### src/rtl/l2_eviction_buffer.sv
// Write-back victim buffer between the L2 cache and physical memory.
// Victim lines are absorbed in one cycle and drained to pmem when L2 is quiet;
// L2 reads are forwarded from buffered lines or passed through to pmem.
module l2_eviction_buffer #(
   parameter int unsigned DEPTH = 2
) (
   input  logic         clk,
   input  logic         reset,
   input  logic         l2_read,
   input  logic         l2_write,
   input  logic [15:0]  l2_address,
   input  logic [127:0] l2_wdata,
   output logic [127:0] l2_rdata,
   output logic         l2_resp,
   output logic         pmem_read,
   output logic         pmem_write,
   output logic [15:0]  pmem_address,
   output logic [127:0] pmem_wdata,
   input  logic [127:0] pmem_rdata,
   input  logic         pmem_resp,
   output logic         buf_empty
);

   localparam int unsigned IW = (DEPTH > 1) ? $clog2(DEPTH) : 1;

   typedef enum logic [1:0] {IDLE, PMEM_READ, PMEM_WRITE, RESP} state_t;

   state_t         state, state_next;
   logic [DEPTH-1:0] valid;
   logic [11:0]    addr [DEPTH];
   logic [127:0]   data [DEPTH];

   logic           hit, full;
   logic [IW-1:0]  hit_idx, free_idx;
   logic           fwd, miss, merge, enq, drain, pop, capture;

   // Byte offset within the line is irrelevant to a line buffer.
   logic unused_offset;
   assign unused_offset = ^l2_address[3:0];

   assign buf_empty  = ~|valid;
   assign full       = &valid;
   assign pmem_read  = (state == PMEM_READ);
   assign pmem_write = (state == PMEM_WRITE);
   assign l2_resp    = (state == RESP);

   // Line-address match against valid entries and first free slot (entries stay packed at the low indices).
   always_comb begin
      hit      = 1'b0;
      hit_idx  = '0;
      free_idx = '0;
      for (int unsigned i = 0; i < DEPTH; i++) begin
         if (valid[i] && (addr[i] == l2_address[15:4]) && !hit) begin
            hit     = 1'b1;
            hit_idx = IW'(i);
         end
      end
      for (int unsigned i = DEPTH; i > 0; i--) begin
         if (!valid[i-1]) free_idx = IW'(i-1);
      end
   end

   // Next-state and action decode; IDLE serves L2 ahead of draining.
   always_comb begin
      state_next = state;
      fwd        = 1'b0;
      miss       = 1'b0;
      merge      = 1'b0;
      enq        = 1'b0;
      drain      = 1'b0;
      pop        = 1'b0;
      capture    = 1'b0;
      case (state)
         IDLE: begin
            if (l2_read) begin
               if (hit) begin
                  fwd        = 1'b1;
                  state_next = RESP;
               end else begin
                  miss       = 1'b1;
                  state_next = PMEM_READ;
               end
            end else if (l2_write && hit) begin
               merge      = 1'b1;
               state_next = RESP;
            end else if (l2_write && !full) begin
               enq        = 1'b1;
               state_next = RESP;
            end else if (!buf_empty) begin
               drain      = 1'b1;
               state_next = PMEM_WRITE;
            end
         end
         PMEM_READ: begin
            if (pmem_resp) begin
               capture    = 1'b1;
               state_next = RESP;
            end
         end
         PMEM_WRITE: begin
            if (pmem_resp) begin
               pop        = 1'b1;
               state_next = IDLE;
            end
         end
         RESP:    state_next = IDLE;
         default: state_next = IDLE;
      endcase
   end

   // State register.
   always_ff @(posedge clk or posedge reset) begin
      if (reset) state <= IDLE;
      else       state <= state_next;
   end

   // Registered data/address outputs; l2_rdata holds between responses.
   always_ff @(posedge clk or posedge reset) begin
      if (reset) begin
         l2_rdata     <= '0;
         pmem_address <= '0;
         pmem_wdata   <= '0;
      end else begin
         if (fwd)     l2_rdata <= data[hit_idx];
         if (capture) l2_rdata <= pmem_rdata;
         if (miss)    pmem_address <= {l2_address[15:4], 4'h0};
         if (drain) begin
            pmem_address <= {addr[0], 4'h0};
            pmem_wdata   <= data[0];
         end
      end
   end

   // Valid bits: enqueue at first free slot, shift down on head pop.
   always_ff @(posedge clk or posedge reset) begin
      if (reset) begin
         valid <= '0;
      end else begin
         if (enq) valid[free_idx] <= 1'b1;
         if (pop) begin
            for (int unsigned i = 0; i + 1 < DEPTH; i++) valid[i] <= valid[i+1];
            valid[DEPTH-1] <= 1'b0;
         end
      end
   end

   // Entry payload: merge in place, enqueue at tail, shift toward the head on pop.
   always_ff @(posedge clk) begin
      if (merge) data[hit_idx] <= l2_wdata;
      if (enq) begin
         addr[free_idx] <= l2_address[15:4];
         data[free_idx] <= l2_wdata;
      end
      if (pop) begin
         for (int unsigned i = 0; i + 1 < DEPTH; i++) begin
            addr[i] <= addr[i+1];
            data[i] <= data[i+1];
         end
      end
   end

endmodule
### config.mk
export PLATFORM = ihp-sg13g2
export DESIGN_NAME = l2_eviction_buffer
export DESIGN_NICKNAME = d
export VERILOG_FILES = /design/src/rtl/l2_eviction_buffer.sv
export SDC_FILE = /design/constraint.sdc
export NUM_CORES = 1
export LEC_CHECK = 0
export ABC_AREA = 1
export BUFFER_PORTS_ARGS = -buffer_cell sg13g2_buf_1
export CAP_MARGIN = 20
export CORE_ASPECT_RATIO = 0.9
export CORE_MARGIN = 20
export CORE_UTILIZATION = 25
export CTS_BUF_LIST = sg13g2_buf_8
export DETAILED_ROUTE_END_ITERATION = 7
export PLACE_DENSITY = 0.5
export SLEW_MARGIN = 20
export SYNTH_ARGS = -nofsm -noshare
export SYNTH_HDL_FRONTEND = slang
export SYNTH_SLANG_ARGS = --single-unit
### constraint.sdc
create_clock -name clk -period 8.8 [get_ports clk]
set_input_delay 0.88 -clock clk [delete_from_list [all_inputs] [get_ports clk]]
set_output_delay 0.88 -clock clk [all_outputs]
set_load 0.01 [all_outputs]
==> reports/results.ini, run 1 <==
[run_status]
status=finished, violations left
violations=fanout limit

[synth]
ys.flop_type=dfrbpq_1
ys_seq_elements=552
synth_area_um2=50400
synth_cell_types=33
synth_cells=3004
ys_seq_area_share_pct=53.6
synth_warnings=1
synth.avg_cell_area_um2=16.8

[cts]
htreeDepth=4
cts-root-buf=buf_8
clkSinkCount=552
cts_made_buffers=87
clockBufferDepth=3
hold_buffers=0
post-cts-setup-buffer-count=0
clock_latency_ns=0.40
ctsResizeCount=0
tritoncts=built
path_clk_slew_ns=0.03

[detailed_routing]
route.detailed.drc=0
drt_iter0_drc=772
vias=22100
dr.pass1.iters=5
routed_wirelength_um=123000
detail-route-antenna-nets=0
wl_per_cell_um=30.5
vias_per_cell=5.45

[placement]
place_hpwl_um=101000
place_congestion=0.586
io_buffers=544

[timing]
timing.fmax_mhz=277
finalHoldViolCount=0
slew_viol_final=0
period_share_pct=41.1
setup-tns-final_ns=0
setup_viol=0
worstMarginPinSlew_ns=0.566
max-slew-margin-rel_pct=77.4
fanout_violations=1
min_period_ns=3.61
rsz0062_at_grt=false
finClkSkew_ns=0.0186

[floorplanning]
core_um2=200000
ioPinCount=553
dieArea_um2=239000
initial_utilization_pct=25.2
row_count=112
die_w_um=513
die_h_um=466
taps=0

[worst_setup_path]
critPathKind=input port to register
reg2reg_slack_ns=5.63
crit_fanout=8
start_kind=input port
crit_required_ns=9.07
cp.arrival_ns=3.89
end_kind=register

[grt]
grt-ovfl-total=0
grt_pass1_wl_um=181000
grt.total_usage_pct=6.56
antenna_found_initial=2
grt_pass1_vias=24000
grt_max_degree=17

[cells_and_area]
fin_nets=4310
area_growth_syn_to_layout_pct=14.9
drive_gt1_share_pct=8.56
antenna_cells=0

[pwr]
pwr_density_cell_nw_per_um2=161
total_power_uw=9310
peakVddDrop_mv=2.55
total_leakage_power_uw=9.15

[worst_hold_path]
hp-class=register to register

[job]
maxCapViolations=0

worst max-delay path, stage by stage:
cell	delay (ns)
buf_1	0.12
xnor2_1	0.19
nand3_1	0.15
nor2_2	0.09
nand2_2	0.09
a21oi_1	0.14
buf_1	0.26
buf_1	0.24
buf_1	0.21
buf_1	0.21
buf_1	0.28
buf_1	0.23
buf_1	0.17
buf_1	0.16
buf_1	0.18
nand2_1	0.07
o21ai_1	0.05
nand2b_1	0.09
a21oi_1	0.07
sequential cells by signal, indices dropped and copies added (netlist names):
name,cells
data,256
l2_rdata,128
pmem_wdata,128
addr,24
pmem_address,12
state,2
valid,2
stage by stage:
step / area, µm² / instances / worst slack, ns / utilization (%) / hold slack [ns]
final: 57900 / 4044 / 5.19 / 28.9 / 0.298
after CTS: 57900 / 4044 / 5.09 / 28.9 / 0.301
after global routing: 57900 / 4044 / 4.89 / 28.9 / 0.312
after detailed placement: 55600 / 3944 / 4.62 / 27.7 / 0.291
after global placement: 55600 / 3944 / 4.64 / 27.7 / 0.287
after floorplan: 52500 / 3286 / 3.12 / - / 0.280
cell usage in the layout (no fill, tap or decap), types with 3 or more instances in the layout:
master    netlist  final
nor2b_1         3      3
mux2_1        133    133
xor2_1          3      3
nor2_2         11     11
inv_1         156    156
tielo           1      4
o21ai_1       286    286
nand2b_1      130    130
nand3_1       157    157
nor3_1          4      4
tiehi           1    280
buf_1          80    894
inv_2          10     11
nand2_1       378    378
dfrbpq_1      552    552
nand4_1         3      3
xnor2_1         9      9
a21oi_1       404    404
nand2_2       219    219
buf_8          34     99
inv_4           3      3
nor2_1        295    295
kinds of logic after synthesis:
| group | after synthesis | share of synthesized area [%] |
|---|---|---|
| and+or+nand+nor | 1208 | 20.2 |
| AOI/OAI and AO/OA | 692 | 12.5 |
| DFF | 552 | 53.6 |
| buffers and inverters | 405 | 8.58 |
| muxes | 133 | 4.78 |
| xor gates and xnor gates | 12 | 0.345 |
| other | 2 | 0.0288 |
synth_stat cells (all sizes together) (2+ instances only):
library cell | instances | area (µm²)
a21oi | 404 | 3670
and2 | 2 | 18.1
buf | 236 | 3370
dfrbpq | 552 | 27000
inv | 169 | 954
mux2 | 133 | 2410
nand2 | 597 | 5130
nand2b | 130 | 1180
nand3 | 157 | 1420
nand4 | 3 | 32.7
nor2 | 306 | 2260
nor2b | 5 | 52.6
nor3 | 5 | 52.6
o21ai | 286 | 2590
xnor2 | 9 | 131
xor2 | 3 | 43.5
layout make-up:
cell class	instances	area (µm²)
clock buffer	99	2340
tie	284	2060
multi-input combinational	2045	19100
fill	13600	142000
timing repair buffer	894	6490
inverter	169	954
sequential	552	27000
clock inverter	1	7.26
power by group:
group          internal, µW  switching [µW]
registers              4890             420
clock network           827             675
logic                  1020            1470
metal layers:
| layer | wire [µm] | vias up | track usage (%) |
|---|---|---|---|
| Metal1 | - | 12000 | - |
| Metal2 | 60300 | 9895 | 14.2 |
| Metal3 | 62100 | 125 | 12.1 |
| Metal4 | 798 | 2 | 0.0521 |
| Metal5 | 14 | - | 0 |
final timing paths:
kind	from	to	cells past startpoint
setup / recovery	l2_address[7]	l2_rdata[33]$_DFFE_PP0P_	19
hold / removal	pmem_address[15]$_DFFE_PP0P_	pmem_address[15]$_DFFE_PP0P_	2
setup reg to reg	addr[1][3]$_DFFE_PP_	l2_rdata[33]$_DFFE_PP0P_	18
hold reg to reg	pmem_address[15]$_DFFE_PP0P_	pmem_address[15]$_DFFE_PP0P_	2
max in group asynchronous	reset	pmem_wdata[105]$_DFFE_PP0P_	9
min in group asynchronous	reset	l2_rdata[56]$_DFFE_PP0P_	2
No activity file was read; power rests on OpenSTA's default activity.
==> inputs of run 2 (changes only) <==
--- a/config.mk
+++ b/config.mk
@@ -5,7 +5,7 @@
 export SDC_FILE = /design/constraint.sdc
 export NUM_CORES = 1
 export LEC_CHECK = 0
-export ABC_AREA = 1
+export ABC_AREA = 0
 export BUFFER_PORTS_ARGS = -buffer_cell sg13g2_buf_1
 export CAP_MARGIN = 20
 export CORE_ASPECT_RATIO = 0.9
@@ -13,7 +13,7 @@
 export CORE_UTILIZATION = 25
 export CTS_BUF_LIST = sg13g2_buf_8
 export DETAILED_ROUTE_END_ITERATION = 7
-export PLACE_DENSITY = 0.5
+export PLACE_DENSITY = 0.51
 export SLEW_MARGIN = 20
 export SYNTH_ARGS = -nofsm -noshare
 export SYNTH_HDL_FRONTEND = slang
==> constraint.sdc (replaced) <==
create_clock -name clk -period 3.1 [get_ports clk]
set_input_delay 0.31 -clock clk [delete_from_list [all_inputs] [get_ports clk]]
set_output_delay 0.31 -clock clk [all_outputs]
set_load 0.01 [all_outputs]
==> run 2 against run 1 <==
Compared with the run above:
- the run still ends with fanout limit unresolved
- sequential power rose to 3.1 times the previous value
- core utilization up 0.70 points
- worst setup slack worse by 4.6 ns
- critical path depth decreased by 7
- total power increased to 3.1 times the previous value
- flip-flop and latch count is the same
- cell count down 2.0%
- sequential share of layout area shrank 2.2 points
==> reports/results.ini, run 2 <==
[timing]
rsz0062_at_grt=false
finalHoldViolCount=0  ; unchanged
max-slew-margin-rel_pct=69.8  ; -7.6 points
min_period_ns=2.49
slew_viol_final=0  ; unchanged
setup_viol=0  ; unchanged
period_share_pct=80.3
finClkSkew_ns=0.0166  ; -0.00199 ns
fanout_violations=1  ; unchanged
worstMarginPinSlew_ns=0.756  ; +0.191 ns
timing.fmax_mhz=402
setup-tns-final_ns=0  ; unchanged

[synth]
synth_warnings=1  ; unchanged
ys_top_cells_by_count=dfrbpq_1 (552), mux2_1 (397), o21ai_1 (285), a21oi_1 (274), inv_1 (270)
yosys-top-cells-area=dfrbpq_1 (52%), mux2_1 (14%), a22oi_1 (5.6%)
ys_seq_elements=552  ; unchanged
synth.avg_cell_area_um2=18.2  ; +8.6%
ys.flop_type=dfrbpq_1
synth_area_um2=52100  ; +3.3%
synth_top_area_share_pct=51.9  ; -1.7 points
synth_cells=2857  ; -4.9%
ys_seq_area_share_pct=51.9  ; -1.7 points
yosysMostFrequentCell=dfrbpq_1
synth_largest_area_cell=dfrbpq_1
synth_cell_types=29  ; -12%

[cts]
htreeDepth=4  ; unchanged
post-cts-setup-buffer-count=0  ; unchanged
cts-root-buf=buf_8
cts_made_buffers=88  ; +1.1%
path_clk_slew_ns=0.04  ; about the same
clockBufferDepth=3  ; unchanged
clock_latency_ns=0.40  ; about the same
tritoncts=built
clkSinkCount=552  ; unchanged

[detailed_routing]
wl_metal2_um=76800  ; +27%
route.detailed.drc=0  ; unchanged
drt_iter0_drc=1152  ; +49%
detail-route-antenna-nets=0  ; unchanged
vias_per_cell=6.07  ; +11%
wl_metal3_um=68100  ; +9.6%
dr.pass1.iters=4  ; -1
routed_wirelength_um=148000  ; +20%
vias=24100  ; +9.1%
wl_per_cell_um=37.2  ; +22%
routed-wl-metal4_um=2540  ; +220%

[worst_setup_path]
r2r_cells=12  ; -6
slowest_delay_ns=0.29  ; about the same
cpMostUsedCell=buf_1
crit_fanout=8  ; unchanged
r2r-end=l2_rdata[28]$_DFFE_PP0P_
path_cells=xor2_1 > nor4_2 > and4_1 > buf_2 > buf_4 > buf_1 > buf_1 > buf_1 > buf_1 > o21ai_1 > a22oi_1 > mux2_1
cp.arrival_ns=2.77  ; -1.12 ns
critPathKind=register to register
crit_required_ns=3.38  ; -5.69 ns
critPathSlowestCell=and4_1
start_kind=register
reg2reg_slack_ns=0.61  ; -5.02 ns
end_kind=register
r2r_start=addr[0][7]$_DFFE_PP_

[grt]
grt_max_degree=17  ; unchanged
grt-ovfl-total=0  ; unchanged
antenna_found_initial=5  ; +3
grt.total_usage_pct=7.56  ; +1.0 points
grt_pass1_vias=25600  ; +6.5%
grt_pass1_wl_um=210000  ; +16%

[job]
maxCapViolations=0  ; unchanged

[cells_and_area]
largest_reg_flops=256  ; unchanged
reg.largest.list=data (256), l2_rdata (128), pmem_wdata (128)
antenna_cells=0  ; unchanged
largest_register=data
final_cell_mix=buf_1 (972), dfrbpq_1 (552), mux2_1 (397), o21ai_1 (285), tiehi (280)
drive_gt1_share_pct=4.46  ; -4.1 points
fin_util_pct=29.6  ; +0.70 points
fin_nets=4225  ; -2.0%
fill_cells=13800  ; +1.6%
area_growth_syn_to_layout_pct=16.8
final_common_cell=buf_1

[pwr]
peakVddDrop_mv=5.88  ; +130%
pwr_density_cell_nw_per_um2=477  ; +200%
total_leakage_power_uw=9.29  ; +1.5%

[floorplanning]
core_um2=205000  ; +2.5%
ioPinCount=553  ; unchanged
initial_utilization_pct=25.4  ; +0.19 points
row_count=113  ; +0.89%
die_w_um=521  ; +1.5%
taps=0  ; unchanged
die_h_um=473  ; +1.5%
dieArea_um2=247000  ; +3.0%

[worst_hold_path]
min_from=l2_wdata[80]
min_to=data[1][80]$_DFFE_PP_
hp-class=input port to register
hold_depth=2  ; unchanged

[placement]
place_congestion=0.558  ; -4.8%
place_hpwl_um=121000  ; +20%
io_buffers=544  ; unchanged

[run_status]
violations=fanout limit
status=finished, violations left

run 2: cell count changes after synthesis, sizes merged, moves of 102 or more:
cell    before  now
nand2b     130    1
inv        169  271
nand2      597   29
nor2       306    7
and2         2  133
mux2       133  397
a21oi      404  275
nor4         0  134
a22oi        1  268
run 2: worst max path at each step:
| stage | startpoint | to | slack (ns) | depth (start not counted) |
|---|---|---|---|---|
| after detailed placement | l2_address[11] | pmem_wdata[30]$_DFFE_PP0P_ | 0.22 | 11 |
| after global placement | l2_address[11] | pmem_wdata[30]$_DFFE_PP0P_ | 0.29 | 11 |
| after global routing | addr[1][7]$_DFFE_PP_ | pmem_wdata[30]$_DFFE_PP0P_ | 0.34 | 10 |
| after floorplan | reset | l2_rdata[0]$_DFFE_PP0P_ | 0.26 | 1 |
| after CTS | addr[1][7]$_DFFE_PP_ | pmem_wdata[30]$_DFFE_PP0P_ | 0.52 | 10 |
| final | addr[0][7]$_DFFE_PP_ | l2_rdata[28]$_DFFE_PP0P_ | 0.61 | 12 |
run 2: stage by stage:
stage,area [µm²],power (µW),setup WS [ns],instances,hold WS (ns)
floorplan,54200,21500,0.260,3139,0.284
global placement,58500,24900,0.287,3857,0.300
detailed placement,58500,25000,0.222,3857,0.303
CTS,60800,29300,0.522,3964,0.0224
global route,60900,30700,0.339,3965,0.00103
finish,60900,29000,0.610,3965,0.107
run 2: layer usage:
layer / global-route usage (%) / vias to the layer above / part of all wire (%)
Metal1: - / 12500 / -
Metal2: 17.9 / 11200 / 52
Metal3: 12.7 / 357 / 46
Metal4: 0.0454 / 7 / 1.7
Metal5: 0 / - / 0.053
run 2: kinds of logic after synthesis:
group           synth area share, %
xor+xnor                      0.669
simple gates                   8.54
flops                          51.9
mux                            13.8
buf+inv                        9.69
compound gates                 15.3
other cells                  0.0279
run 2: worst max-delay path, delay by kind of cell, from the launching register on:
| kind | cells | cell delay, ns |
|---|---|---|
| compound gates | 2 | 0.19 |
| xor+xnor | 1 | 0.12 |
| buf+inv | 6 | 1.24 |
| flops | 1 | 0.20 |
| mux | 1 | 0.10 |
| simple gates | 2 | 0.51 |
run 2: final cells by class:
| cell class | instances | area, µm² | share of cell area [%] |
|---|---|---|---|
| Clock buffer | 98 | 2310 | 3.80 |
| Tie cell | 284 | 2060 | 3.39 |
| Inverter | 271 | 1480 | 2.43 |
| Multi-Input combinational cell | 1711 | 20000 | 32.9 |
| Sequential cell | 552 | 27000 | 44.4 |
| Timing Repair Buffer | 1040 | 7910 | 13.0 |
| Clock inverter | 9 | 56.2 | 0.0924 |
run 2: report_power, final:
| part | switching (µW) | internal, µW |
|---|---|---|
| combinational | 4570 | 3760 |
| clock | 1980 | 2340 |
| sequential | 1810 | 14600 |
run 2: repair_timing:
action | 4_1_cts | 5_1_grt
endpoints found under the hold margin | 0 | 1
gates resized for setup | 0 | 0
hold buffers | 0 | 1
==> inputs of run 3 (changes only) <==
==> constraint.sdc (replaced) <==
create_clock -name clk -period 2.2 [get_ports clk]
set_input_delay 0.22 -clock clk [delete_from_list [all_inputs] [get_ports clk]]
set_output_delay 0.22 -clock clk [all_outputs]
set_load 0.01 [all_outputs]
==> run 3 against run 2 <==
Compared with the run above:
- hold slack worse by 0.030 ns
- critical path depth unchanged
- core utilization up 1.7 points
- combinational power up 49%
- critical endpoint is now l2_rdata[54]$_DFFE_PP0P_
- die area unchanged
- the flow still finishes with violations (fanout limit)
- highest routed layer unchanged
- largest cell class unchanged
- largest power group unchanged
==> reports/results.ini, run 3 (synthesis gave the netlist of run 2 again) <==
[run_status]
status=finished, violations left
violations=fanout limit

[pwr]
total_leakage_power_uw=9.15  ; -1.5%
pwr_density_cell_nw_per_um2=647  ; +36%
peakVddDrop_mv=17.1  ; +190%
total_power_uw=41600  ; +43%

[cells_and_area]
fill_cells=13600  ; -1.5%
final_common_cell=buf_1
multi_input_area_um2=20000  ; unchanged
stdcell_count=4160  ; +4.9%
drive_gt1_share_pct=7.04  ; +2.6 points
fin_nets=4421  ; +4.6%
fin_util_pct=31.3  ; +1.7 points
design_area_um2=64300  ; +5.6%
reg.largest.list=data (256), l2_rdata (128), pmem_wdata (128)
area_growth_syn_to_layout_pct=23.4
largest_reg_flops=256  ; unchanged
final_cell_mix=buf_1 (927), dfrbpq_1 (552), mux2_1 (397), o21ai_1 (285), tiehi (280)
largest_register=data
regArea_um2=27000  ; unchanged

[detailed_routing]
dr.pass1.iters=5  ; +1
route.detailed.drc=0  ; unchanged
wl_per_cell_um=36.4  ; -2.2%
vias=25000  ; +3.9%
detail-route-antenna-nets=0  ; unchanged
vias_per_cell=6.00  ; -1.0%
drt_iter0_drc=1297  ; +13%
routed_wirelength_um=151000  ; +2.6%

[grt]
antenna_found_initial=4  ; -1
grt_pass1_vias=26200  ; +2.3%
grt_max_degree=17  ; unchanged
grt.total_usage_pct=7.72  ; +0.16 points
grt-ovfl-total=0  ; unchanged
grt_pass1_wl_um=214000  ; +2.0%

[cts]
ctsResizeCount=0  ; unchanged
clockBufferDepth=3  ; unchanged
path_clk_slew_ns=0.03  ; about the same
htreeDepth=4  ; unchanged
clock_latency_ns=0.40  ; about the same
tritoncts=built
clkSinkCount=552  ; unchanged
cts_made_buffers=88  ; unchanged
cts-root-buf=buf_8

[timing]
setup_viol=0  ; unchanged
timing.fmax_mhz=508  ; +26%
period_share_pct=89.5  ; +9.2 points
min_period_ns=1.97  ; -0.521 ns
worstMarginPinSlew_ns=0.539  ; -0.217 ns
finalHoldViolCount=0  ; unchanged
max-slew-margin-rel_pct=78.5  ; +8.7 points
setup_ws_ns=0.231  ; -0.379 ns
fanout_violations=1  ; unchanged
finClkSkew_ns=0.0173  ; +0.000679 ns
rsz0062_at_grt=false
slew_viol_final=0  ; unchanged

[placement]
place_area_um2=59900  ; +2.4%
place_congestion=0.553  ; -0.91%
io_buffers=544  ; unchanged
dp_cells=3928  ; +1.8%
place_hpwl_um=124000  ; +2.2%
dpl_worst_slack_ns=-0.0171  ; -0.239 ns

[worst_setup_path]
critPathKind=register to register
crit_required_ns=2.48  ; -0.90 ns
path_delay_family=buffers and inverters
critPathSlowestCell=nand4_1
crit_fanout=8  ; unchanged
r2r_cells=12  ; unchanged
reg2reg_slack_ns=0.23  ; -0.38 ns
r2r_start=addr[1][4]$_DFFE_PP_
slowest_delay_ns=0.24  ; -0.05 ns
start_kind=register
end_kind=register
path_cells=xnor2_1 > nand4_1 > buf_4 > buf_4 > buf_4 > buf_2 > buf_1 > buf_1 > nor4_1 > a21oi_1 > a22oi_1 > mux2_1
cp.arrival_ns=2.25  ; -0.52 ns
r2r-end=l2_rdata[54]$_DFFE_PP0P_
cp.buffers_inverters=6  ; unchanged
cpMostUsedCell=buf_4

[job]
maxCapViolations=0  ; unchanged

[floorplanning]
taps=0  ; unchanged
die_w_um=521  ; unchanged
dieArea_um2=247000  ; unchanged
ioPinCount=553  ; unchanged
core_um2=205000  ; unchanged
initial_utilization_pct=25.4  ; unchanged
die_h_um=473  ; unchanged
row_count=113  ; unchanged

[worst_hold_path]
hold_depth=3  ; +1
min_from=pmem_resp
min_to=state[1]$_DFFE_PP0P_
hp-class=input port to register

==> run 3: final cells by class <==
| class | count | area share [%] |
|---|---|---|
| inverter | 271 | 2.31 |
| multi-input combinational | 1711 | 31.1 |
| clock inverter | 7 | 0.0762 |
| antenna | 1 | 0.00847 |
| clock buffer | 98 | 3.60 |
| timing repair buffer | 1236 | 17.6 |
| tie | 284 | 3.21 |
| sequential | 552 | 42.1 |
==> run 3: layer usage <==
layer   up-vias  part of all wire (%)  track usage [%]  routed length (µm)
Metal1    12900                     -                -                   -
Metal2    11600                    52             18.5               79000
Metal3      452                    46             12.9               69200
Metal4        6                   2.1           0.0387                3150
Metal5        -                 0.025                0                  38
==> run 3: repair_timing <==
action                    in CTS  in global routing
hold endpoints to repair      99                 27
setup buffers                  0                  0
hold buffers                  99                 27
==> run 3: worst register-to-register path: cells and delay by family (launching register included) <==
kind                      cells  stage delay, ns
AOI/OAI and AO/OA             2            0.20
xor gates and xnor gates      1            0.09
buffers and inverters         6            0.85
DFF                           1            0.20
muxes                         1            0.11
and+or+nand+nor               2            0.42
==> run 3: worst max path at each step <==
| stage | from | end | slack, ns | cells past startpoint |
|---|---|---|---|---|
| floorplan | reset | l2_rdata[0]$_DFFE_PP0P_ | 0.58 | 1 |
| global placement | l2_address[4] | l2_rdata[29]$_DFFE_PP0P_ | -0.03 | 11 |
| detailed placement | l2_address[4] | pmem_wdata[52]$_DFFE_PP0P_ | -0.02 | 12 |
| CTS | addr[1][0]$_DFFE_PP_ | pmem_wdata[51]$_DFFE_PP0P_ | 0.18 | 11 |
| global route | addr[1][1]$_DFFE_PP_ | pmem_wdata[92]$_DFFE_PP0P_ | 0.05 | 10 |
| finish | addr[1][4]$_DFFE_PP_ | l2_rdata[54]$_DFFE_PP0P_ | 0.23 | 12 |
==> run 3: power breakdown <==
part	switching [µW]	internal, µW	total, µW
clock network	2790	3290	6080
registers	2560	20600	23100
logic	6570	5860	12400
==> run 3: through the flow <==
step | TNS (ns) | hold slack, ns
floorplan | 0 | 0.284
global placement | -0.0321 | 0.298
detailed placement | -0.214 | 0.300
CTS | 0 | 0.000575
global route | 0 | 0.000382
finish | 0 | 0.0769
